[src/rtl/ncpu32k_ie_wb_buf_pkg.sv]
// Shared constants for the IEU writeback buffer: datapath widths, LU opcode bit
// indices and the skid-buffer state encoding.
package ncpu32k_ie_wb_buf_pkg;

  localparam int unsigned NCPU_DW      = 32;
  localparam int unsigned NCPU_RAW     = 5;
  localparam int unsigned NCPU_LU_IOPW = 6;

  // Bit positions inside the one-hot LU opcode bus
  localparam int unsigned NCPU_LU_AND = 0;
  localparam int unsigned NCPU_LU_OR  = 1;
  localparam int unsigned NCPU_LU_XOR = 2;
  localparam int unsigned NCPU_LU_LSL = 3;
  localparam int unsigned NCPU_LU_LSR = 4;
  localparam int unsigned NCPU_LU_ASR = 5;

  typedef enum logic [1:0] {
    EMPTY = 2'd0,
    ONE   = 2'd1,
    FULL  = 2'd2
  } wb_buf_state_e;

endpackage

[src/rtl/ncpu32k_ie_wb_buf_if.sv]
// IEU-to-writeback bus: LU/AU results and destination tag in, registered result
// out. master = producer/consumer environment, slave = the buffer.
interface ncpu32k_ie_wb_buf_if
  import ncpu32k_ie_wb_buf_pkg::*;
#(
  parameter int unsigned DW      = NCPU_DW,
  parameter int unsigned RAW     = NCPU_RAW,
  parameter int unsigned LU_IOPW = NCPU_LU_IOPW
);

  logic               ieu_valid_in;
  logic               ieu_ready_in;
  logic [LU_IOPW-1:0] ieu_lu_opc_bus;
  logic               lu_op_shift;
  logic [DW-1:0]      lu_shift;
  logic [DW-1:0]      lu_and;
  logic [DW-1:0]      lu_or;
  logic [DW-1:0]      lu_xor;
  logic [DW-1:0]      au_result;
  logic [RAW-1:0]     ieu_rd_addr;
  logic               ieu_rd_we;
  logic               wb_valid;
  logic               wb_ready;
  logic [DW-1:0]      wb_dat;
  logic [RAW-1:0]     wb_rd_addr;
  logic               wb_rd_we;

  modport master (
    output ieu_valid_in, ieu_lu_opc_bus, lu_op_shift, lu_shift, lu_and, lu_or,
           lu_xor, au_result, ieu_rd_addr, ieu_rd_we, wb_ready,
    input  ieu_ready_in, wb_valid, wb_dat, wb_rd_addr, wb_rd_we
  );

  modport slave (
    input  ieu_valid_in, ieu_lu_opc_bus, lu_op_shift, lu_shift, lu_and, lu_or,
           lu_xor, au_result, ieu_rd_addr, ieu_rd_we, wb_ready,
    output ieu_ready_in, wb_valid, wb_dat, wb_rd_addr, wb_rd_we
  );

endinterface

[src/rtl/ncpu32k_ie_res_sel.sv]
// Combinational AND-OR result mux over LU and AU results. Non-one-hot opcodes
// yield the OR of all selected terms.
module ncpu32k_ie_res_sel
  import ncpu32k_ie_wb_buf_pkg::*;
#(
  parameter int unsigned DW      = NCPU_DW,
  parameter int unsigned LU_IOPW = NCPU_LU_IOPW
) (
  input  logic [LU_IOPW-1:0] lu_opc_bus,
  input  logic               lu_op_shift,
  input  logic [DW-1:0]      lu_shift,
  input  logic [DW-1:0]      lu_and,
  input  logic [DW-1:0]      lu_or,
  input  logic [DW-1:0]      lu_xor,
  input  logic [DW-1:0]      au_result,
  output logic [DW-1:0]      res_c
);

  logic au_sel_c;

  always_comb begin
    au_sel_c = ~(|lu_opc_bus);
    res_c    = ({DW{lu_op_shift}}             & lu_shift)
             | ({DW{lu_opc_bus[NCPU_LU_AND]}} & lu_and)
             | ({DW{lu_opc_bus[NCPU_LU_OR]}}  & lu_or)
             | ({DW{lu_opc_bus[NCPU_LU_XOR]}} & lu_xor)
             | ({DW{au_sel_c}}                & au_result);
  end

endmodule

[src/rtl/ncpu32k_ie_wb_buf.sv]
// IEU result buffer: selects the LU/AU result and presents it to writeback.
// NCPU_IE_WB_SKID_EN adds a skid entry so ieu_ready_in is registered.
module ncpu32k_ie_wb_buf
  import ncpu32k_ie_wb_buf_pkg::*;
#(
  parameter int unsigned DW      = NCPU_DW,
  parameter int unsigned RAW     = NCPU_RAW,
  parameter int unsigned LU_IOPW = NCPU_LU_IOPW
) (
  input  logic                 clk,
  input  logic                 rst_n,
  input  logic                 flush,
  ncpu32k_ie_wb_buf_if.slave   bus
);

  logic [DW-1:0] res_c;
  logic          accept_c;
  logic          pop_c;

  ncpu32k_ie_res_sel #(
    .DW      (DW),
    .LU_IOPW (LU_IOPW)
  ) u_res_sel (
    .lu_opc_bus  (bus.ieu_lu_opc_bus),
    .lu_op_shift (bus.lu_op_shift),
    .lu_shift    (bus.lu_shift),
    .lu_and      (bus.lu_and),
    .lu_or       (bus.lu_or),
    .lu_xor      (bus.lu_xor),
    .au_result   (bus.au_result),
    .res_c       (res_c)
  );

  // flush wins over accept; a flushed accept is simply dropped
  assign accept_c = bus.ieu_valid_in & bus.ieu_ready_in & ~flush;
  assign pop_c    = bus.wb_valid & bus.wb_ready;

`ifdef NCPU_IE_WB_SKID_EN

  wb_buf_state_e  state;
  logic           skid_valid;
  logic [DW-1:0]  skid_dat;
  logic [RAW-1:0] skid_rd_addr;
  logic           skid_rd_we;

  // Output register plus one skid entry; ready tracks ~skid_valid
  always_ff @(posedge clk or negedge rst_n) begin
    if (!rst_n) begin
      state            <= EMPTY;
      bus.wb_valid     <= 1'b0;
      bus.wb_dat       <= '0;
      bus.wb_rd_addr   <= '0;
      bus.wb_rd_we     <= 1'b0;
      skid_valid       <= 1'b0;
      skid_dat         <= '0;
      skid_rd_addr     <= '0;
      skid_rd_we       <= 1'b0;
      bus.ieu_ready_in <= 1'b1;
    end else if (flush) begin
      state            <= EMPTY;
      bus.wb_valid     <= 1'b0;
      skid_valid       <= 1'b0;
      bus.ieu_ready_in <= 1'b1;
    end else begin
      case (state)
        EMPTY: begin
          if (accept_c) begin
            bus.wb_dat     <= res_c;
            bus.wb_rd_addr <= RAW'(bus.ieu_rd_addr);
            bus.wb_rd_we   <= bus.ieu_rd_we;
            bus.wb_valid   <= 1'b1;
            state          <= ONE;
          end
        end
        ONE: begin
          if (accept_c && !pop_c) begin
            skid_dat         <= res_c;
            skid_rd_addr     <= RAW'(bus.ieu_rd_addr);
            skid_rd_we       <= bus.ieu_rd_we;
            skid_valid       <= 1'b1;
            bus.ieu_ready_in <= 1'b0;
            state            <= FULL;
          end else if (pop_c && !accept_c) begin
            bus.wb_valid <= 1'b0;
            state        <= EMPTY;
          end else if (pop_c && accept_c) begin
            bus.wb_dat     <= res_c;
            bus.wb_rd_addr <= RAW'(bus.ieu_rd_addr);
            bus.wb_rd_we   <= bus.ieu_rd_we;
          end
        end
        FULL: begin
          if (pop_c) begin
            bus.wb_dat       <= skid_dat;
            bus.wb_rd_addr   <= skid_rd_addr;
            bus.wb_rd_we     <= skid_rd_we;
            skid_valid       <= 1'b0;
            bus.ieu_ready_in <= 1'b1;
            state            <= ONE;
          end
        end
        default: begin
          bus.wb_valid     <= 1'b0;
          skid_valid       <= 1'b0;
          bus.ieu_ready_in <= 1'b1;
          state            <= EMPTY;
        end
      endcase
    end
  end

`else

  // Single stage: a pop frees the register for a same-cycle accept
  assign bus.ieu_ready_in = ~bus.wb_valid | bus.wb_ready | flush;

  always_ff @(posedge clk or negedge rst_n) begin
    if (!rst_n) begin
      bus.wb_valid   <= 1'b0;
      bus.wb_dat     <= '0;
      bus.wb_rd_addr <= '0;
      bus.wb_rd_we   <= 1'b0;
    end else begin
      if (flush) begin
        bus.wb_valid <= 1'b0;
      end else if (accept_c) begin
        bus.wb_valid <= 1'b1;
      end else if (pop_c) begin
        bus.wb_valid <= 1'b0;
      end
      if (accept_c) begin
        bus.wb_dat     <= res_c;
        bus.wb_rd_addr <= RAW'(bus.ieu_rd_addr);
        bus.wb_rd_we   <= bus.ieu_rd_we;
      end
    end
  end

`endif

endmodule

[src/flat_wrapper.sv]
// flat-port wrapper written by rule: the top's interface ports become plain ports
module ncpu32k_ie_wb_buf_flat import ncpu32k_ie_wb_buf_pkg::*;
#(
  parameter int unsigned DW      = NCPU_DW,
  parameter int unsigned RAW     = NCPU_RAW,
  parameter int unsigned LU_IOPW = NCPU_LU_IOPW
)
  (clk, rst_n, flush, bus_ieu_valid_in, bus_ieu_lu_opc_bus, bus_lu_op_shift, bus_lu_shift, bus_lu_and, bus_lu_or, bus_lu_xor, bus_au_result, bus_ieu_rd_addr, bus_ieu_rd_we, bus_wb_ready, bus_ieu_ready_in, bus_wb_valid, bus_wb_dat, bus_wb_rd_addr, bus_wb_rd_we);
  ncpu32k_ie_wb_buf_if #(.DW(DW), .RAW(RAW), .LU_IOPW(LU_IOPW)) bus_i ();
  input  logic clk;
  input  logic rst_n;
  input  logic flush;
  input wire logic [$bits(bus_i.ieu_valid_in)-1:0] bus_ieu_valid_in;
  input wire logic [$bits(bus_i.ieu_lu_opc_bus)-1:0] bus_ieu_lu_opc_bus;
  input wire logic [$bits(bus_i.lu_op_shift)-1:0] bus_lu_op_shift;
  input wire logic [$bits(bus_i.lu_shift)-1:0] bus_lu_shift;
  input wire logic [$bits(bus_i.lu_and)-1:0] bus_lu_and;
  input wire logic [$bits(bus_i.lu_or)-1:0] bus_lu_or;
  input wire logic [$bits(bus_i.lu_xor)-1:0] bus_lu_xor;
  input wire logic [$bits(bus_i.au_result)-1:0] bus_au_result;
  input wire logic [$bits(bus_i.ieu_rd_addr)-1:0] bus_ieu_rd_addr;
  input wire logic [$bits(bus_i.ieu_rd_we)-1:0] bus_ieu_rd_we;
  input wire logic [$bits(bus_i.wb_ready)-1:0] bus_wb_ready;
  output wire logic [$bits(bus_i.ieu_ready_in)-1:0] bus_ieu_ready_in;
  output wire logic [$bits(bus_i.wb_valid)-1:0] bus_wb_valid;
  output wire logic [$bits(bus_i.wb_dat)-1:0] bus_wb_dat;
  output wire logic [$bits(bus_i.wb_rd_addr)-1:0] bus_wb_rd_addr;
  output wire logic [$bits(bus_i.wb_rd_we)-1:0] bus_wb_rd_we;
  assign bus_i.ieu_valid_in = bus_ieu_valid_in;
  assign bus_i.ieu_lu_opc_bus = bus_ieu_lu_opc_bus;
  assign bus_i.lu_op_shift = bus_lu_op_shift;
  assign bus_i.lu_shift = bus_lu_shift;
  assign bus_i.lu_and = bus_lu_and;
  assign bus_i.lu_or = bus_lu_or;
  assign bus_i.lu_xor = bus_lu_xor;
  assign bus_i.au_result = bus_au_result;
  assign bus_i.ieu_rd_addr = bus_ieu_rd_addr;
  assign bus_i.ieu_rd_we = bus_ieu_rd_we;
  assign bus_i.wb_ready = bus_wb_ready;
  assign bus_ieu_ready_in = bus_i.ieu_ready_in;
  assign bus_wb_valid = bus_i.wb_valid;
  assign bus_wb_dat = bus_i.wb_dat;
  assign bus_wb_rd_addr = bus_i.wb_rd_addr;
  assign bus_wb_rd_we = bus_i.wb_rd_we;
  ncpu32k_ie_wb_buf #(.DW(DW), .RAW(RAW), .LU_IOPW(LU_IOPW)) u_core (.clk(clk), .rst_n(rst_n), .flush(flush), .bus(bus_i));
endmodule
[config.mk]
export PLATFORM = ihp-sg13g2
export DESIGN_NAME = ncpu32k_ie_wb_buf_flat
export DESIGN_NICKNAME = d
export VERILOG_FILES = /design/src/rtl/ncpu32k_ie_wb_buf_pkg.sv /design/src/rtl/ncpu32k_ie_wb_buf_if.sv /design/src/rtl/ncpu32k_ie_res_sel.sv /design/src/rtl/ncpu32k_ie_wb_buf.sv /design/src/flat_wrapper.sv
export SDC_FILE = /design/constraint.sdc
export NUM_CORES = 1
export LEC_CHECK = 0
export BUFFER_PORTS_ARGS = -buffer_cell sg13g2_buf_4
export CAP_MARGIN = 25
export CORE_MARGIN = 22
export CORE_UTILIZATION = 38
export DETAILED_ROUTE_END_ITERATION = 8
export MAX_ROUTING_LAYER = Metal4
export PLACE_DENSITY = 0.79
export REMOVE_ABC_BUFFERS = 1
export SLEW_MARGIN = 20
export SYNTH_ARGS = -nofsm -noshare
export SYNTH_HDL_FRONTEND = slang
export SYNTH_SLANG_ARGS = --single-unit
[constraint.sdc]
create_clock -name clk -period 0.8 [get_ports clk]
set_input_delay 0.04 -clock clk [delete_from_list [all_inputs] [get_ports clk]]
set_output_delay 0.04 -clock clk [all_outputs]
set_load 0.01 [all_outputs]
[ihp-sg13g2_excerpts/config.mk]
# From ihp-sg13g2/config.mk (excerpt)
# The design's config.mk overrides what is set with ?=.
export DONT_USE_CELLS += \
sg13g2_lgcp_1 \
sg13g2_sighold \
sg13g2_slgcp_1 \
sg13g2_dfrbp_2
export CORE_MARGIN ?= 17.5
export PLACE_DENSITY ?= 0.65
export MIN_ROUTING_LAYER    ?= Metal2
export MAX_ROUTING_LAYER    ?= Metal5
[ihp-sg13g2_excerpts/tech.lef]
# From ihp-sg13g2/lef/sg13g2_tech.lef (excerpt)
LAYER Metal1
  TYPE ROUTING ;
  DIRECTION HORIZONTAL ;
  PITCH 0.42 ;
  WIDTH 0.16 ;
END Metal1
LAYER Metal2
  TYPE ROUTING ;
  DIRECTION VERTICAL ;
  PITCH 0.48 ;
  WIDTH 0.20 ;
END Metal2
LAYER Metal3
  TYPE ROUTING ;
  DIRECTION HORIZONTAL ;
  PITCH 0.42 ;
  WIDTH 0.20 ;
END Metal3
LAYER Metal4
  TYPE ROUTING ;
  DIRECTION VERTICAL ;
  PITCH 0.48 ;
  WIDTH 0.20 ;
END Metal4
LAYER Metal5
  TYPE ROUTING ;
  DIRECTION HORIZONTAL ;
  PITCH 0.42 ;
  WIDTH 0.20 ;
END Metal5
# From ihp-sg13g2/lef/sg13g2_stdcell.lef (excerpt)
SITE CoreSite
  CLASS CORE ;
  SIZE 0.48 BY 3.78 ;
END CoreSite
[ihp-sg13g2_excerpts/setRC.tcl]
# From ihp-sg13g2/setRC.tcl (excerpt)
# kohm/um and pF/um, for estimates until the routed wires are extracted.
set_layer_rc -layer Metal2 -resistance 2.53519E-03 -capacitance 1.69121E-04
set_layer_rc -layer Metal3 -resistance 1.54329E-03 -capacitance 1.82832E-04
set_layer_rc -layer Metal4 -resistance 6.31424E-04 -capacitance 1.66454E-04
set_layer_rc -layer Metal5 -resistance 6.84051E-04 -capacitance 8.57431E-05
set_wire_rc -signal -resistance 2.07259E-03 -capacitance 1.73072E-04
set_wire_rc -clock -resistance 2.48603E-03 -capacitance 1.44812E-04
[ihp-sg13g2_excerpts/cells.lib]
/* Parts of the Liberty data used for synthesis and timing (excerpt, values as in the source).
   Cells: for some kinds of gate, the type with the most total area after synthesis of the first
   run. It also covers part of the worst setup path after synthesis of the first run. Delay tables
   are given for some arcs of that path. Where several tables fit an arc's edges, the slowest sets
   its delay; tables that set no delay on this path are left out. Further tables are examples, with
   their first few index points only. Other cells, attributes and tables are omitted. */
/* ihp-sg13g2/lib/sg13g2_stdcell_typ_1p20V_25C.lib */
library (sg13g2_stdcell_typ_1p20V_25C) {
  delay_model : table_lookup;
  capacitive_load_unit (1,pf);
  leakage_power_unit : "1pW";
  time_unit : "1ns";
  voltage_unit : "1V";
  nom_temperature : 25;
  nom_voltage : 1.2;
  operating_conditions (sg13g2_stdcell_typ_1p20V_25C) {
    process : 1;
    temperature : 25;
    voltage : 1.2;
  }
  lu_table_template (TIMING_DELAY_7x7ds1) {
    variable_1 : input_net_transition;
    variable_2 : total_output_net_capacitance;
  }
  power_lut_template (passive_POWER_7x1ds1) {
    variable_1 : input_transition_time;
  }
  cell (sg13g2_a22oi_1) {
    area : 10.8486;
    cell_leakage_power : 138.865;
    pin (Y) {
      direction : "output";
      function : "!((A1*A2)+(B1*B2))";
      timing () {
        related_pin : "A2";
        timing_sense : negative_unate;
        timing_type : combinational;
        when : "(A1 * B1)";
        cell_fall (TIMING_DELAY_7x7ds1) {
          index_1 ("0.0186, 0.0966, 0.174, 0.3294, 0.6408, 1.263, 2.5074");
          index_2 ("0.001, 0.0234, 0.039, 0.0648, 0.108, 0.18, 0.3");
          values ( \
            "0.0483823, 0.143352, 0.207556, 0.313234, 0.489833, 0.783476, 1.27286", \
            "0.0785711, 0.180684, 0.24529, 0.35105, 0.527692, 0.821877, 1.31111", \
            "0.0991092, 0.213344, 0.280313, 0.387183, 0.563914, 0.857796, 1.34772", \
            "0.128457, 0.267354, 0.341973, 0.455268, 0.635353, 0.929886, 1.41931", \
            "0.169431, 0.35269, 0.443231, 0.572798, 0.768603, 1.07312, 1.56514", \
            "0.22376, 0.479604, 0.596449, 0.759849, 0.99071, 1.33081, 1.84813", \
            "0.296955, 0.653392, 0.818748, 1.03711, 1.3335, 1.7479, 2.33821" \
          );
        }
      }
    }
    pin (A1) {
      direction : "input";
      capacitance : 0.00310361;
      rise_capacitance : 0.00308057;
      fall_capacitance : 0.00312665;
    }
    pin (A2) {
      direction : "input";
      capacitance : 0.00309569;
      rise_capacitance : 0.00314706;
      fall_capacitance : 0.00304433;
    }
    pin (B1) {
      direction : "input";
      capacitance : 0.00303787;
      rise_capacitance : 0.00317505;
      fall_capacitance : 0.0029007;
    }
    pin (B2) {
      direction : "input";
      capacitance : 0.00301539;
      rise_capacitance : 0.00307879;
      fall_capacitance : 0.002952;
    }
  }
  cell (sg13g2_and4_1) {
    area : 14.5152;
    cell_leakage_power : 151.909;
    pin (X) {
      direction : "output";
      function : "(A*B*C*D)";
    }
    pin (A) {
      direction : "input";
      capacitance : 0.00236977;
      rise_capacitance : 0.0023564;
      fall_capacitance : 0.00238314;
    }
    pin (B) {
      direction : "input";
      capacitance : 0.00249579;
      rise_capacitance : 0.00253026;
      fall_capacitance : 0.00246131;
    }
    pin (C) {
      direction : "input";
      capacitance : 0.00249119;
      rise_capacitance : 0.00253497;
      fall_capacitance : 0.00244741;
    }
    pin (D) {
      direction : "input";
      capacitance : 0.00249915;
      rise_capacitance : 0.00255237;
      fall_capacitance : 0.00244592;
    }
  }
  cell (sg13g2_dfrbpq_1) {
    area : 48.9888;
    cell_leakage_power : 510.516;
    pin (Q) {
      direction : "output";
      function : "IQ";
      timing () {
        related_pin : "CLK";
        timing_sense : non_unate;
        timing_type : rising_edge;
        cell_rise (TIMING_DELAY_7x7ds1) {
          index_1 ("0.0186, 0.0966, 0.174, 0.3294, 0.6408, 1.263, 2.5074");
          index_2 ("0.001, 0.0234, 0.039, 0.0648, 0.108, 0.18, 0.3");
          values ( \
            "0.156312, 0.221556, 0.264872, 0.336742, 0.456284, 0.655461, 0.98727", \
            "0.193883, 0.259702, 0.303134, 0.374646, 0.494267, 0.693571, 1.02603", \
            "0.219552, 0.28525, 0.328671, 0.400172, 0.519756, 0.718981, 1.05283", \
            "0.258003, 0.323679, 0.367198, 0.438686, 0.558207, 0.75734, 1.0894", \
            "0.313349, 0.378983, 0.422406, 0.494019, 0.613563, 0.812697, 1.14462", \
            "0.389671, 0.455303, 0.498808, 0.570266, 0.689911, 0.889149, 1.22102", \
            "0.492522, 0.55849, 0.601935, 0.673454, 0.793027, 0.992345, 1.32417" \
          );
        }
      }
    }
    pin (CLK) {
      direction : "input";
      capacitance : 0.00276968;
      rise_capacitance : 0.00296935;
      fall_capacitance : 0.00253673;
      internal_power () {
        rise_power (passive_POWER_7x1ds1) {
          index_1 ("0.0186, 0.0966");
          values ( \
            "0.0110468, 0.0106605" \
          );
        }
      }
    }
    pin (D) {
      direction : "input";
      capacitance : 0.00141962;
      rise_capacitance : 0.00140953;
      fall_capacitance : 0.00142972;
    }
    pin (RESET_B) {
      direction : "input";
      capacitance : 0.00508666;
      rise_capacitance : 0.00509659;
      fall_capacitance : 0.00507838;
    }
    ff (IQ,IQN) {
      clear : "RESET_B'";
      clocked_on : "CLK";
      next_state : "D";
    }
  }
  cell (sg13g2_inv_1) {
    area : 5.4432;
    cell_leakage_power : 63.0032;
    pin (Y) {
      direction : "output";
      function : "!(A)";
    }
    pin (A) {
      direction : "input";
      capacitance : 0.00286745;
      rise_capacitance : 0.0029192;
      fall_capacitance : 0.00281571;
    }
  }
  cell (sg13g2_nand2b_1) {
    area : 9.072;
    pin (Y) {
      direction : "output";
      function : "!(!A_N*B)";
      timing () {
        related_pin : "B";
        timing_sense : negative_unate;
        timing_type : combinational;
        cell_fall (TIMING_DELAY_7x7ds1) {
          index_1 ("0.0186, 0.0966, 0.174, 0.3294, 0.6408, 1.263, 2.5074");
          index_2 ("0.001, 0.0234, 0.039, 0.0648, 0.108, 0.18, 0.3");
          values ( \
            "0.0378554, 0.132506, 0.196462, 0.302053, 0.478916, 0.773413, 1.26427", \
            "0.0611691, 0.167966, 0.232847, 0.338875, 0.515902, 0.81089, 1.30158", \
            "0.0754259, 0.198831, 0.266945, 0.37446, 0.551809, 0.846785, 1.33795", \
            "0.0940075, 0.24977, 0.326231, 0.441276, 0.622631, 0.918241, 1.40941", \
            "0.118875, 0.329258, 0.423382, 0.556032, 0.754215, 1.0608, 1.55492", \
            "0.15409, 0.447406, 0.570418, 0.737968, 0.97323, 1.31611, 1.83709", \
            "0.205912, 0.609021, 0.783527, 1.00924, 1.31097, 1.72908, 2.32408" \
          );
        }
      }
    }
    pin (A_N) {
      direction : "input";
      capacitance : 0.00224218;
      rise_capacitance : 0.0022721;
      fall_capacitance : 0.00221226;
    }
    pin (B) {
      direction : "input";
      capacitance : 0.00302537;
      rise_capacitance : 0.00314371;
      fall_capacitance : 0.00290704;
    }
  }
  cell (sg13g2_nand3_1) {
    area : 9.072;
    cell_leakage_power : 87.1848;
    pin (Y) {
      direction : "output";
      function : "!(A*B*C)";
    }
    pin (A) {
      direction : "input";
      capacitance : 0.00287977;
      rise_capacitance : 0.00291574;
      fall_capacitance : 0.0028438;
    }
    pin (B) {
      direction : "input";
      capacitance : 0.00300949;
      rise_capacitance : 0.00311491;
      fall_capacitance : 0.00290407;
    }
    pin (C) {
      direction : "input";
      capacitance : 0.00297917;
      rise_capacitance : 0.00310025;
      fall_capacitance : 0.00285809;
    }
  }
}
---- Cells and area after synthesis of the first run, for the excerpt's cell types ----
cells by type
  cell type                      count  total area (sq um)
  dfrbpq_1                       39     1,910.6
  a22oi_1                        96     1,041.5
  and4_1                         32     464.5
  nand3_1                        32     290.3
  inv_1                          33     179.6
  nand2b_1                       1      9.1
  types not in the excerpt (11)  45     502.6
  total                          278    4,398.1

---- Cell delays on the worst setup path before layout of the first run ----
No wires, ideal clock.
start of the path
  path kind ............................... flip-flop to flip-flop
  launch clock arrival .................... 0.0000 ns
arc by arc
  cell type  arc     transitions  input transition (ns)  load capacitance (pF)  cell delay (ns)  arrival at the output (ns)
  dfrbpq_1   CLK->Q  rise->rise   0.0000                 0.0131                 0.1826           0.1826
  nand2b_1   B->Y    rise->fall   0.0638                 0.0191                 0.1334           0.3161
  nand2_1    A->Y    fall->rise   0.1228                 0.0050                 0.0638           0.3799
  buf_2      A->X    rise->rise   0.0503                 0.0422                 0.1348           0.5147
  buf_2      A->X    rise->rise   0.0954                 0.0315                 0.1403           0.6550
  a22oi_1    A2->Y   rise->fall   0.0757                 0.0014                 0.0724           0.7274
end of the path
  arrival time ............................ 0.7274 ns
  required time ........................... 0.6745 ns
  path slack .............................. -0.0529 ns

==> results by group, run 1 <==
Critical path
  – Reg-to-reg critical path startpoint: u_core.bus.wb_valid
  – Crit end category: flop
  – CP arrival: 1.00 ns
  – Buffers & Inverters on Critical Path: 4
  – Crit path cell chain: nand2b_1 > buf_1 > buf_8 > nand2_2 > buf_8 > buf_8 > a22oi_1
  – Critical path's slowest cell: dfrbpq_1
  – Crit-path leading delay family: buffers and inverters
  – Startpoint Class: flop
  – RR Endpoint: u_core.bus.wb_dat[26]
  – Required @ worst endpoint: between 0.8 and 0.9 ns
  – Critical Path Sink: u_core.bus.wb_dat[26]
  – R2R depth: 7
  – Top fanout value on the critical path: 7
  – R2R Setup Slk: -0.11 ns
  – Number of cells on the critical path: 7
  – Setup crit start: u_core.bus.wb_valid
  – CP max stage delay: 0.18 ns
  – CP most frequent cell: buf_8
  – Setup CP Type: reg -> reg

STA
  – Tcrit/Tclk final: 1.13
  – RSZ-0062 raised after global routing: yes
  – Endpoints failing setup: 39
  – Crit path time final: roughly 0.91 ns
  – Final worst slack: -0.105 ns
  – Clock skew: 0.00584 ns
  – Max transition margin: 0.903
  – Fin. max-slew vios: 0
  – Max Clock Freq: between 1000 and 1500 MHz
  – Max-fanout violation count: 0
  – Worst Tran Pin Value: roughly 0.24 ns
  – Final hold vios: 0

Die
  – DIE WIDTH: around 150 um
  – Die Ht: ~150 um
  – Tap Count: 0
  – DIE AREA: between 20,000 and 25,000 sq um
  – Initial Util: 0.387
  – Placement Rows: 28
  – # IOs: about 220
  – Core footprint: 11,400 sq um

Global routing
  – First-pass GRT wire length: between 20,000 and 30,000 um
  – Number of global-route vias before repair: 3,670
  – Initial antenna violation count: 0
  – Global route overflow: 0
  – Total GRT Usage: 0.161
  – Pin count of the biggest net entering global routing: 9

Synthesis
  – Syn Inst Count: about 280
  – Sequential fraction of the synthesis area: 0.434
  – Synth unique cells: 17
  – Post-Syn Area: 4400 sq um
  – Synth Warn #: 1
  – Register bit count reported by yosys: 39
  – Avg Inst Size Synth: between 15 and 20 sq um

Detailed routing
  – Metal2 wire length: 10,200 um
  – Wire per inst: about 34 um
  – Top layer in use: Metal4
  – Metal4 routed WL: around 1300 um
  – 1st-iter DRT viols: between 200 and 300
  – DRT Pass-1 Iters: 4
  – Metal3 WL: 8490 um
  – DR vias/cell: approximately 6
  – Final wirelength: about 20,000 um
  – ANT nets after route: 0
  – Residual DRC: 0
  – Via count: ~3,500

Worst hold path
  – Hold/Removal Path Class: in -> reg

Outcome
  – Outcome: finished with violations
  – Failing checks: negative setup slack

Place
  – DPL Wire Length: roughly 16,000 um
  – GPL Wtd Cong: 0.788
  – Post-place instance area: 7950 sq um
  – Worst slack, placed: -0.137 ns
  – I/O Buffers: 217

Clock tree
  – Htree depth: 3
  – CTS tree: built
  – Clock sink count: 39
  – Clk buf depth: 2
  – CTS buffer count: 9
  – Root buffer cell: buf_4
  – Clock Latency Late Sink: 0.23 ns
  – Clk slew on worst S/H paths: roughly 0.040 ns

Finish
  – # nets final: 762
  – Commonest non-fill, non-tap cell in the layout: buf_4
  – Post-route cell area: 8860 sq um
  – Share of layout cells above drive strength 1: 0.451
  – Layout area overhead: 101%
  – Most frequent cells in the layout: 231 x buf_4, 96 x a22oi_1, 39 x dfrbpq_1, 38 x dlygate4sd3_1, 38 x buf_1
  – Antenna Diode Count: 0

Power and ir drop
  – Cell area power density: about 620 nW/um^2
  – Max VDD drop: around 10 mV
  – Pwr Total: approximately 5500 uW
  – Leak: approximately 0.26 uW

Job
  – Max-Cap Viols: 0
-- per-layer routing --
layer | GRT usage | vias to the layer above
Metal1 | - | 1726
Metal2 | 0.298 | 1624
Metal3 | 0.171 | 145
Metal4 | 0.00970 | 0
Metal5 | - | -
-- area by class of cell --
type | count | area [sq um]
clock buffer | 9 | 131
clock inverter | 1 | 5.44
fill | 479 | 2520
inverter | 33 | 180
multi-input combinational | 173 | 1980
sequential | 39 | 1910
timing repair buffer | 328 | 4640
-- report_power, final --
part / internal [uW] / switching [uW]
clock: 416 / 437
combinational: 1070 / 600
sequential: 2880 / 105
total: 4360 / 1140
-- cell families (layout without fill, tap and decap cells) --
| group | Yosys count | count (layout) | share of synthesized area |
|---|---|---|---|
| flip-flops | 39 | 39 | 0.434 |
| AND/OR/NAND/NOR | 70 | 70 | 0.186 |
| buffers and inverters | 66 | 371 | 0.116 |
| AO/OA/AOI/OAI | 97 | 97 | 0.239 |
| multiplexers | 6 | 6 | 0.0248 |
-- through the flow --
step	cells	hold WS (ns)	setup TNS, ns	util
global route	583	0.00274	-5.35	0.778
CTS	579	0.000261	-1.28	0.765
detailed placement	530	0.215	-4.02	0.699
finish	583	0.0133	-2.99	0.778
floorplan	245	0.0927	-37.13	-
global placement	530	0.211	-1.72	0.699
-- worst min-delay path, stage by stage --
cell and delay (ns):
buf_4 0.06, nand3_1 0.04, a22oi_1 0.06
-- flip-flops by register name, summed over array words and instances, names as in the netlist --
name / flops
u_core.bus.wb_valid: 1
u_core.bus.wb_rd_we: 1
u_core.bus.wb_dat: 32
u_core.bus.wb_rd_addr: 5
-- Yosys cell counts (all sizes together) --
cell | number | area [sq um]
nand3 | 32 | 290
inv | 33 | 180
nor2 | 1 | 7.26
nand2b | 1 | 9.07
nor4 | 1 | 21.8
nor2b | 1 | 9.07
and4 | 32 | 464
buf | 33 | 330
a21oi | 1 | 9.07
a22oi | 96 | 1040
or2 | 1 | 9.07
nand2 | 1 | 7.26
dfrbpq | 39 | 1910
mux2 | 6 | 109
-- repair_timing --
item / in CTS / in global routing
hold buffers: 34 / 4
pin swaps: 0 / 5
endpoints found under the setup margin: 19 / 39
endpoints found under the hold margin: 34 / 4
resized for setup: 6 / 9
setup buffers: 5 / 2
-- worst min path at each step --
| stage | startpoint | endpoint | slack, ns | cells after the start |
|---|---|---|---|---|
| detailed placement | bus_au_result[1] | u_core.bus.wb_dat[1] | 0.22 | 3 |
| finish | bus_au_result[26] | u_core.bus.wb_dat[26] | 0.01 | 3 |
| floorplan | flush | u_core.bus.wb_valid | 0.09 | 1 |
| global route | bus_au_result[26] | u_core.bus.wb_dat[26] | 0.003 | 3 |
| CTS | bus_au_result[26] | u_core.bus.wb_dat[26] | 0.0003 | 3 |
| global placement | bus_ieu_valid_in | u_core.bus.wb_valid | 0.21 | 3 |
(Power assumes the default switching activity.)
==> run 2: changes to the inputs <==
--- a/config.mk
+++ b/config.mk
@@ -5,10 +5,11 @@
 export SDC_FILE = /design/constraint.sdc
 export NUM_CORES = 1
 export LEC_CHECK = 0
+export ABC_AREA = 1
 export BUFFER_PORTS_ARGS = -buffer_cell sg13g2_buf_4
 export CAP_MARGIN = 25
 export CORE_MARGIN = 22
-export CORE_UTILIZATION = 38
+export CORE_UTILIZATION = 43
 export DETAILED_ROUTE_END_ITERATION = 8
 export MAX_ROUTING_LAYER = Metal4
 export PLACE_DENSITY = 0.79
==> results by group, run 2 <==
Outcome
  – Outcome: finished with violations
  – Failing checks: negative setup slack

STA
  – Tcrit/Tclk final: 1.08
  – Max Clock Freq: roughly 1200 MHz
  – Endpoints failing setup: 32
  – Crit path time final: roughly 0.86 ns
  – Worst Tran Pin Value: around 0.24 ns
  – Final hold vios: 0
  – Fin. max-slew vios: 0
  – Max transition margin: 0.906
  – Clock skew: 0.00925 ns
  – RSZ-0062 raised after global routing: yes
  – Max-fanout violation count: 0
  – Final worst slack: -0.0647 ns
  – Hold slack final: ~0.031 ns

Synthesis
  – Most frequent cells after synthesis: 232 x nand2_1, 64 x nor2_1, 39 x dfrbpq_1, 39 x inv_1, 32 x nand2b_1
  – Synth Warn #: 1
  – Syn Inst Count: a little over 500
  – Top cell type by total area after synthesis: dfrbpq_1
  – Post-Syn Area: approximately 6100 sq um
  – Avg Inst Size Synth: ~12 sq um
  – Synth unique cells: 20
  – Ys flop type: dfrbpq_1
  – Most common cell in the netlist: nand2_1
  – Share of the synthesized area in the top cell type: 0.311
  – Main area contributors after synthesis: dfrbpq_1 31%, nand2_1 27%, nor3_2 8.0%, nor2_1 7.6%, nor2b_2 6.2%
  – Register bit count reported by yosys: 39
  – Sequential fraction of the synthesis area: 0.311

Die
  – Core footprint: 13,900 sq um
  – Die Ht: 163 um
  – Tap Count: 0
  – DIE WIDTH: around 160 um
  – Placement Rows: 31
  – # IOs: roughly 220
  – DIE AREA: ~27,000 sq um
  – Initial Util: 0.440

Detailed routing
  – Final wirelength: between 20,000 and 25,000 um
  – Wire per inst: between 20 and 30 um
  – DRT Pass-1 Iters: 4
  – Residual DRC: 0
  – 1st-iter DRT viols: approximately 180
  – Via count: between 3,000 and 4,000
  – DR vias/cell: ~5.0
  – ANT nets after route: 0

Clock tree
  – Clock Latency Late Sink: 0.23 ns
  – Clk slew on worst S/H paths: about 0.050 ns
  – Htree depth: 3
  – Clk buf depth: 2
  – CTS tree: built
  – Root buffer cell: buf_4
  – Clock sink count: 39
  – CTS buffer count: 9

Global routing
  – Metal4 Use GR: 0.00242
  – First-pass GRT wire length: around 30,000 um
  – Metal2 Usage GRT: 0.271
  – Global route overflow: 0
  – Initial antenna violation count: 0
  – Most crowded layer after global routing: Metal2
  – Number of global-route vias before repair: between 4,000 and 5,000
  – Total GRT Usage: 0.139
  – Grt Metal3 use: 0.143
  – Pin count of the biggest net entering global routing: 9

Power and ir drop
  – Clock power share: 0.151
  – Cell-internal power: about 4600 uW
  – Max VDD drop: 11.0 mV
  – Reg power frac: 0.517
  – Sw frac: 0.219
  – Sw power: around 1300 uW
  – Leak: around 0.34 uW
  – Cell area power density: 575 nW/um^2
  – Comb pwr share: 0.332

Finish
  – Max reg flops: 32
  – Reg with most FFs: u_core.bus.wb_dat
  – Register area: roughly 1900 sq um
  – Layout area overhead: 65.6%
  – Antenna Diode Count: 0
  – Multi-input logic area: about 3600 sq um
  – Commonest non-fill, non-tap cell in the layout: buf_4
  – Top Registers: u_core.bus.wb_dat x32, u_core.bus.wb_rd_addr x5
  – Fill count: between 600 and 700
  – Most frequent cells in the layout: 237 x buf_4, 223 x nand2_1, 41 x nor2_1, 40 x inv_1, 39 x dfrbpq_1
  – Post-layout util: 0.728
  – # nets final: 960
  – Share of layout cells above drive strength 1: 0.474
  – Post-route cell area: just over 10,000 sq um

Critical path
  – Reg-to-reg critical path startpoint: u_core.bus.wb_valid
  – Crit end category: flop
  – Setup CP Type: reg -> reg
  – RR Endpoint: u_core.bus.wb_dat[0]
  – Required @ worst endpoint: 0.91 ns
  – R2R depth: 6
  – R2R Setup Slk: -0.06 ns
  – CP arrival: around 0.97 ns
  – Startpoint Class: flop
  – Top fanout value on the critical path: 8

Place
  – DPL Wire Length: 17,400 um
  – I/O Buffers: 217
  – GPL Wtd Cong: between 0.7 and 0.8
  – Post-place instance area: 9600 sq um
  – Worst slack, placed: -0.0580 ns

Worst hold path
  – Hold/Removal Path Class: in -> async

Job
  – Max-Cap Viols: 0
[run 2: cell count changes after synthesis, sizes merged, moves of 31 or more]
| cell | previous run | this run |
|---|---|---|
| nor2 | 1 | 66 |
| nand2 | 1 | 233 |
| and4 | 32 | 0 |
| nand2b | 1 | 32 |
| nor2b | 1 | 32 |
| nor3 | 0 | 32 |
| a22oi | 96 | 0 |
| nand3 | 32 | 1 |
[run 2: per-stage QoR]
stage	instances	power (uW)	TNS [ns]
after CTS	780	5850	-0.792
after floorplan	484	3640	-13.57
after detailed placement	759	4890	-1.23
final	781	5840	-1.58
after global routing	781	6090	-2.74
after global placement	759	4840	-0.415
[run 2: worst max-delay path, stage by stage (launching register included)]
cell and delay (ns):
dfrbpq_1 0.19, a21oi_2 0.16, buf_8 0.13, inv_8 0.04, buf_4 0.09, nand2b_1 0.04
nor2b_2 0.10
[run 2: layer usage]
layer | wire length [um] | part of all wire
Metal2 | 11400 | 0.56
Metal3 | 8180 | 0.41
Metal4 | 584 | 0.029
Metal5 | 0 | 0
[run 2: repair_timing]
action / 4_1_cts / 5_1_grt
cloned: 0 / 0
setup buffers: 5 / 1
hold endpoints to repair: 6 / 0
gates resized for setup: 25 / 23
hold buffers: 6 / 0
pin swaps: 3 / 5
setup endpoints to repair: 35 / 39
[run 2: cell type report]
type | count | area share
clock buffers | 9 | 0.0129
clock inverters | 1 | 0.000536
inverters | 41 | 0.0238
multi-input cells | 404 | 0.353
flip-flops and latches | 39 | 0.188
repair buffers | 287 | 0.422
[run 2: how the worst max path moves through the flow]
stage	startpoint	to	slack, ns	cells past startpoint
3_5_place_dp	flush	u_core.bus.wb_rd_addr[0]	-0.06	8
2_1_floorplan	u_core.bus.wb_valid	u_core.bus.wb_dat[0]	-0.38	4
6_report	u_core.bus.wb_valid	u_core.bus.wb_dat[0]	-0.06	6
5_1_grt	u_core.bus.wb_valid	u_core.bus.wb_dat[28]	-0.10	6
3_3_place_gp	flush	u_core.bus.wb_dat[24]	-0.03	9
4_1_cts	u_core.bus.wb_valid	u_core.bus.wb_dat[1]	-0.04	6
[run 2: kinds of logic (layout without fill, tap and decap cells)]
group / Yosys count / in the layout / synth area share
flops: 39 / 39 / 0.311
simple gates: 397 / 397 / 0.554
compound gates: 7 / 7 / 0.0112
buf+inv: 72 / 338 / 0.124
[run 2: power by group through the flow]
stage	Combinational [uW]	Sequential (uW)	Clock, uW
after global placement	1810	3040	0
after floorplan	571	3070	0
after CTS	1920	3020	912
after global routing	2080	3040	973
after detailed placement	1850	3040	0
final	1940	3020	884
==> run 3: changes to the inputs <==
--- a/config.mk
+++ b/config.mk
@@ -12,8 +12,9 @@
 export CORE_UTILIZATION = 43
 export DETAILED_ROUTE_END_ITERATION = 8
 export MAX_ROUTING_LAYER = Metal4
-export PLACE_DENSITY = 0.79
+export PLACE_DENSITY = 0.87
 export REMOVE_ABC_BUFFERS = 1
+export SETUP_SLACK_MARGIN = 0.02
 export SLEW_MARGIN = 20
 export SYNTH_ARGS = -nofsm -noshare
 export SYNTH_HDL_FRONTEND = slang
==> results by group, run 3 (synthesis gave the netlist of run 2 again) <==
Critical path
  – CP most frequent cell: buf_8
  – R2R depth: 6
  – Setup CP Type: reg -> reg
  – RR Endpoint: u_core.bus.wb_dat[25]
  – Crit end category: flop
  – Crit path cell chain: a21oi_2 > buf_8 > inv_16 > buf_8 > nand2b_1 > nor2b_2
  – CP max stage delay: between 0.15 and 0.2 ns
  – Startpoint Class: flop
  – Reg-to-reg critical path startpoint: u_core.bus.wb_valid
  – R2R Setup Slk: -0.02 ns
  – Critical path's slowest cell: dfrbpq_2
  – CP arrival: 0.92 ns
  – Required @ worst endpoint: 0.90 ns
  – Top fanout value on the critical path: 7

STA
  – Max transition margin: 0.924
  – RSZ-0062 raised after global routing: yes
  – Worst Tran Pin Value: ~0.19 ns
  – Max-fanout violation count: 0
  – Clock skew: between 0.002 and 0.003 ns
  – Fin. max-slew vios: 0
  – Crit path time final: around 0.8 ns
  – Final worst slack: -0.0188 ns
  – Max Clock Freq: between 1000 and 1500 MHz
  – Final hold vios: 0
  – Tcrit/Tclk final: 1.02
  – Endpoints failing setup: 12

Global routing
  – Initial antenna violation count: 0
  – Metal4 Use GR: 0.00121
  – Global route overflow: 0
  – First-pass GRT wire length: between 30,000 and 40,000 um
  – Number of global-route vias before repair: 4,097
  – Pin count of the biggest net entering global routing: 9
  – Most crowded layer after global routing: Metal2
  – Total GRT Usage: 0.144
  – Metal2 Usage GRT: 0.287
  – Grt Metal3 use: 0.143

Place
  – I/O Buffers: around 220
  – GPL Wtd Cong: 0.751
  – DPL Wire Length: between 15,000 and 20,000 um
  – Post-place instance area: approximately 9500 sq um
  – Worst slack, placed: -0.0298 ns

Finish
  – Top Registers: u_core.bus.wb_dat x32, u_core.bus.wb_rd_addr x5
  – Max reg flops: 32
  – Post-route cell area: ~10000 sq um
  – Most frequent cells in the layout: 236 x buf_4, 227 x nand2_1, 48 x nor2_1, 40 x inv_1, 38 x dfrbpq_1
  – Post-layout util: 0.717
  – Fill count: approximately 690
  – Layout area overhead: 63.0%
  – Share of layout cells above drive strength 1: 0.460
  – Commonest non-fill, non-tap cell in the layout: buf_4
  – Antenna Diode Count: 0
  – Reg with most FFs: u_core.bus.wb_dat
  – # nets final: approximately 950

Die
  – Initial Util: 0.440
  – Tap Count: 0
  – # IOs: 218
  – DIE WIDTH: about 160 um
  – Placement Rows: 31
  – DIE AREA: about 27,000 sq um
  – Core footprint: roughly 14,000 sq um
  – Die Ht: approximately 160 um

Clock tree
  – CTS tree: built
  – Htree depth: 3
  – Root buffer cell: buf_4
  – Clk buf depth: 2
  – Clock Latency Late Sink: 0.22 ns
  – CTS buffer count: 9
  – Clk slew on worst S/H paths: 0.04 ns
  – Clock sink count: 39

Detailed routing
  – Final wirelength: just over 20,000 um
  – Wire per inst: 26.3 um
  – DR vias/cell: approximately 5.1
  – Residual DRC: 0
  – DRT Pass-1 Iters: 4
  – Via count: 3,931
  – 1st-iter DRT viols: 180
  – ANT nets after route: 0

Worst hold path
  – Hold depth: 5
  – Hold/Removal Path Class: in -> reg
  – Hold Crit Start: bus_au_result[27]
  – Worst Hold End: u_core.bus.wb_dat[27]

Outcome
  – Failing checks: negative setup slack
  – Outcome: finished with violations

Job
  – Max-Cap Viols: 0

Power and ir drop
  – Leak: roughly 0.34 uW
  – Cell area power density: just under 600 nW/um^2
  – Max VDD drop: 10.1 mV
run 3: cell type report:
class / instances / area, sq um / area share
Clock inverter: 1 / 5.44 / 0.000544
Multi-Input combinational cell: 404 / 3550 / 0.355
Inverter: 41 / 258 / 0.0258
Timing Repair Buffer: 280 / 4140 / 0.414
Clock buffer: 9 / 131 / 0.0131
Sequential cell: 39 / 1910 / 0.191
run 3: where the power goes:
part | internal (uW) | total [uW] | switching, uW
clock | 416 | 841 | 425
sequential | 2910 | 3020 | 110
combinational | 1220 | 1920 | 707
total | 4540 | 5790 | 1240
run 3: what timing repair did:
| action | in CTS | in global routing |
|---|---|---|
| endpoints found under the hold margin | 6 | 0 |
| resized for setup | 23 | 13 |
| setup buffers | 0 | 2 |
| hold buffers | 6 | 0 |
| pin swaps | 3 | 4 |
| setup endpoints to repair | 25 | 35 |
run 3: metal layers:
metal / wire [um] / share of wire
Metal5: 0 / 0
Metal3: 8200 / 0.40
Metal2: 11400 / 0.56
Metal4: 826 / 0.041
run 3: worst max path at each step:
stage	from	cells after the start	to	slack, ns
2_1_floorplan	u_core.bus.wb_valid	4	u_core.bus.wb_dat[0]	-0.38
3_3_place_gp	flush	9	u_core.bus.wb_dat[20]	-0.008
3_5_place_dp	flush	9	u_core.bus.wb_dat[7]	-0.03
4_1_cts	u_core.bus.wb_valid	6	u_core.bus.wb_dat[11]	-0.005
5_1_grt	u_core.bus.wb_valid	6	u_core.bus.wb_dat[11]	-0.05
6_report	u_core.bus.wb_valid	6	u_core.bus.wb_dat[25]	-0.02
run 3: metrics by stage:
stage | TNS [ns] | hold WS, ns | cells | total power [uW]
6_report | -0.0757 | 0.0677 | 774 | 5790
5_1_grt | -1.29 | 0.0537 | 774 | 6030
4_1_cts | -0.00849 | 0.0369 | 772 | 5800
3_5_place_dp | -0.273 | 0.209 | 756 | 4900
3_3_place_gp | -0.0248 | 0.205 | 756 | 4840
2_1_floorplan | -13.57 | 0.137 | 484 | 3640
run 3: critical path, delay by kind of cell (launching register included):
kind | cells | cell delay [ns]
buffers and inverters | 3 | 0.24
AOI/OAI and AO/OA | 1 | 0.11
DFF | 1 | 0.19
and+or+nand+nor | 2 | 0.14
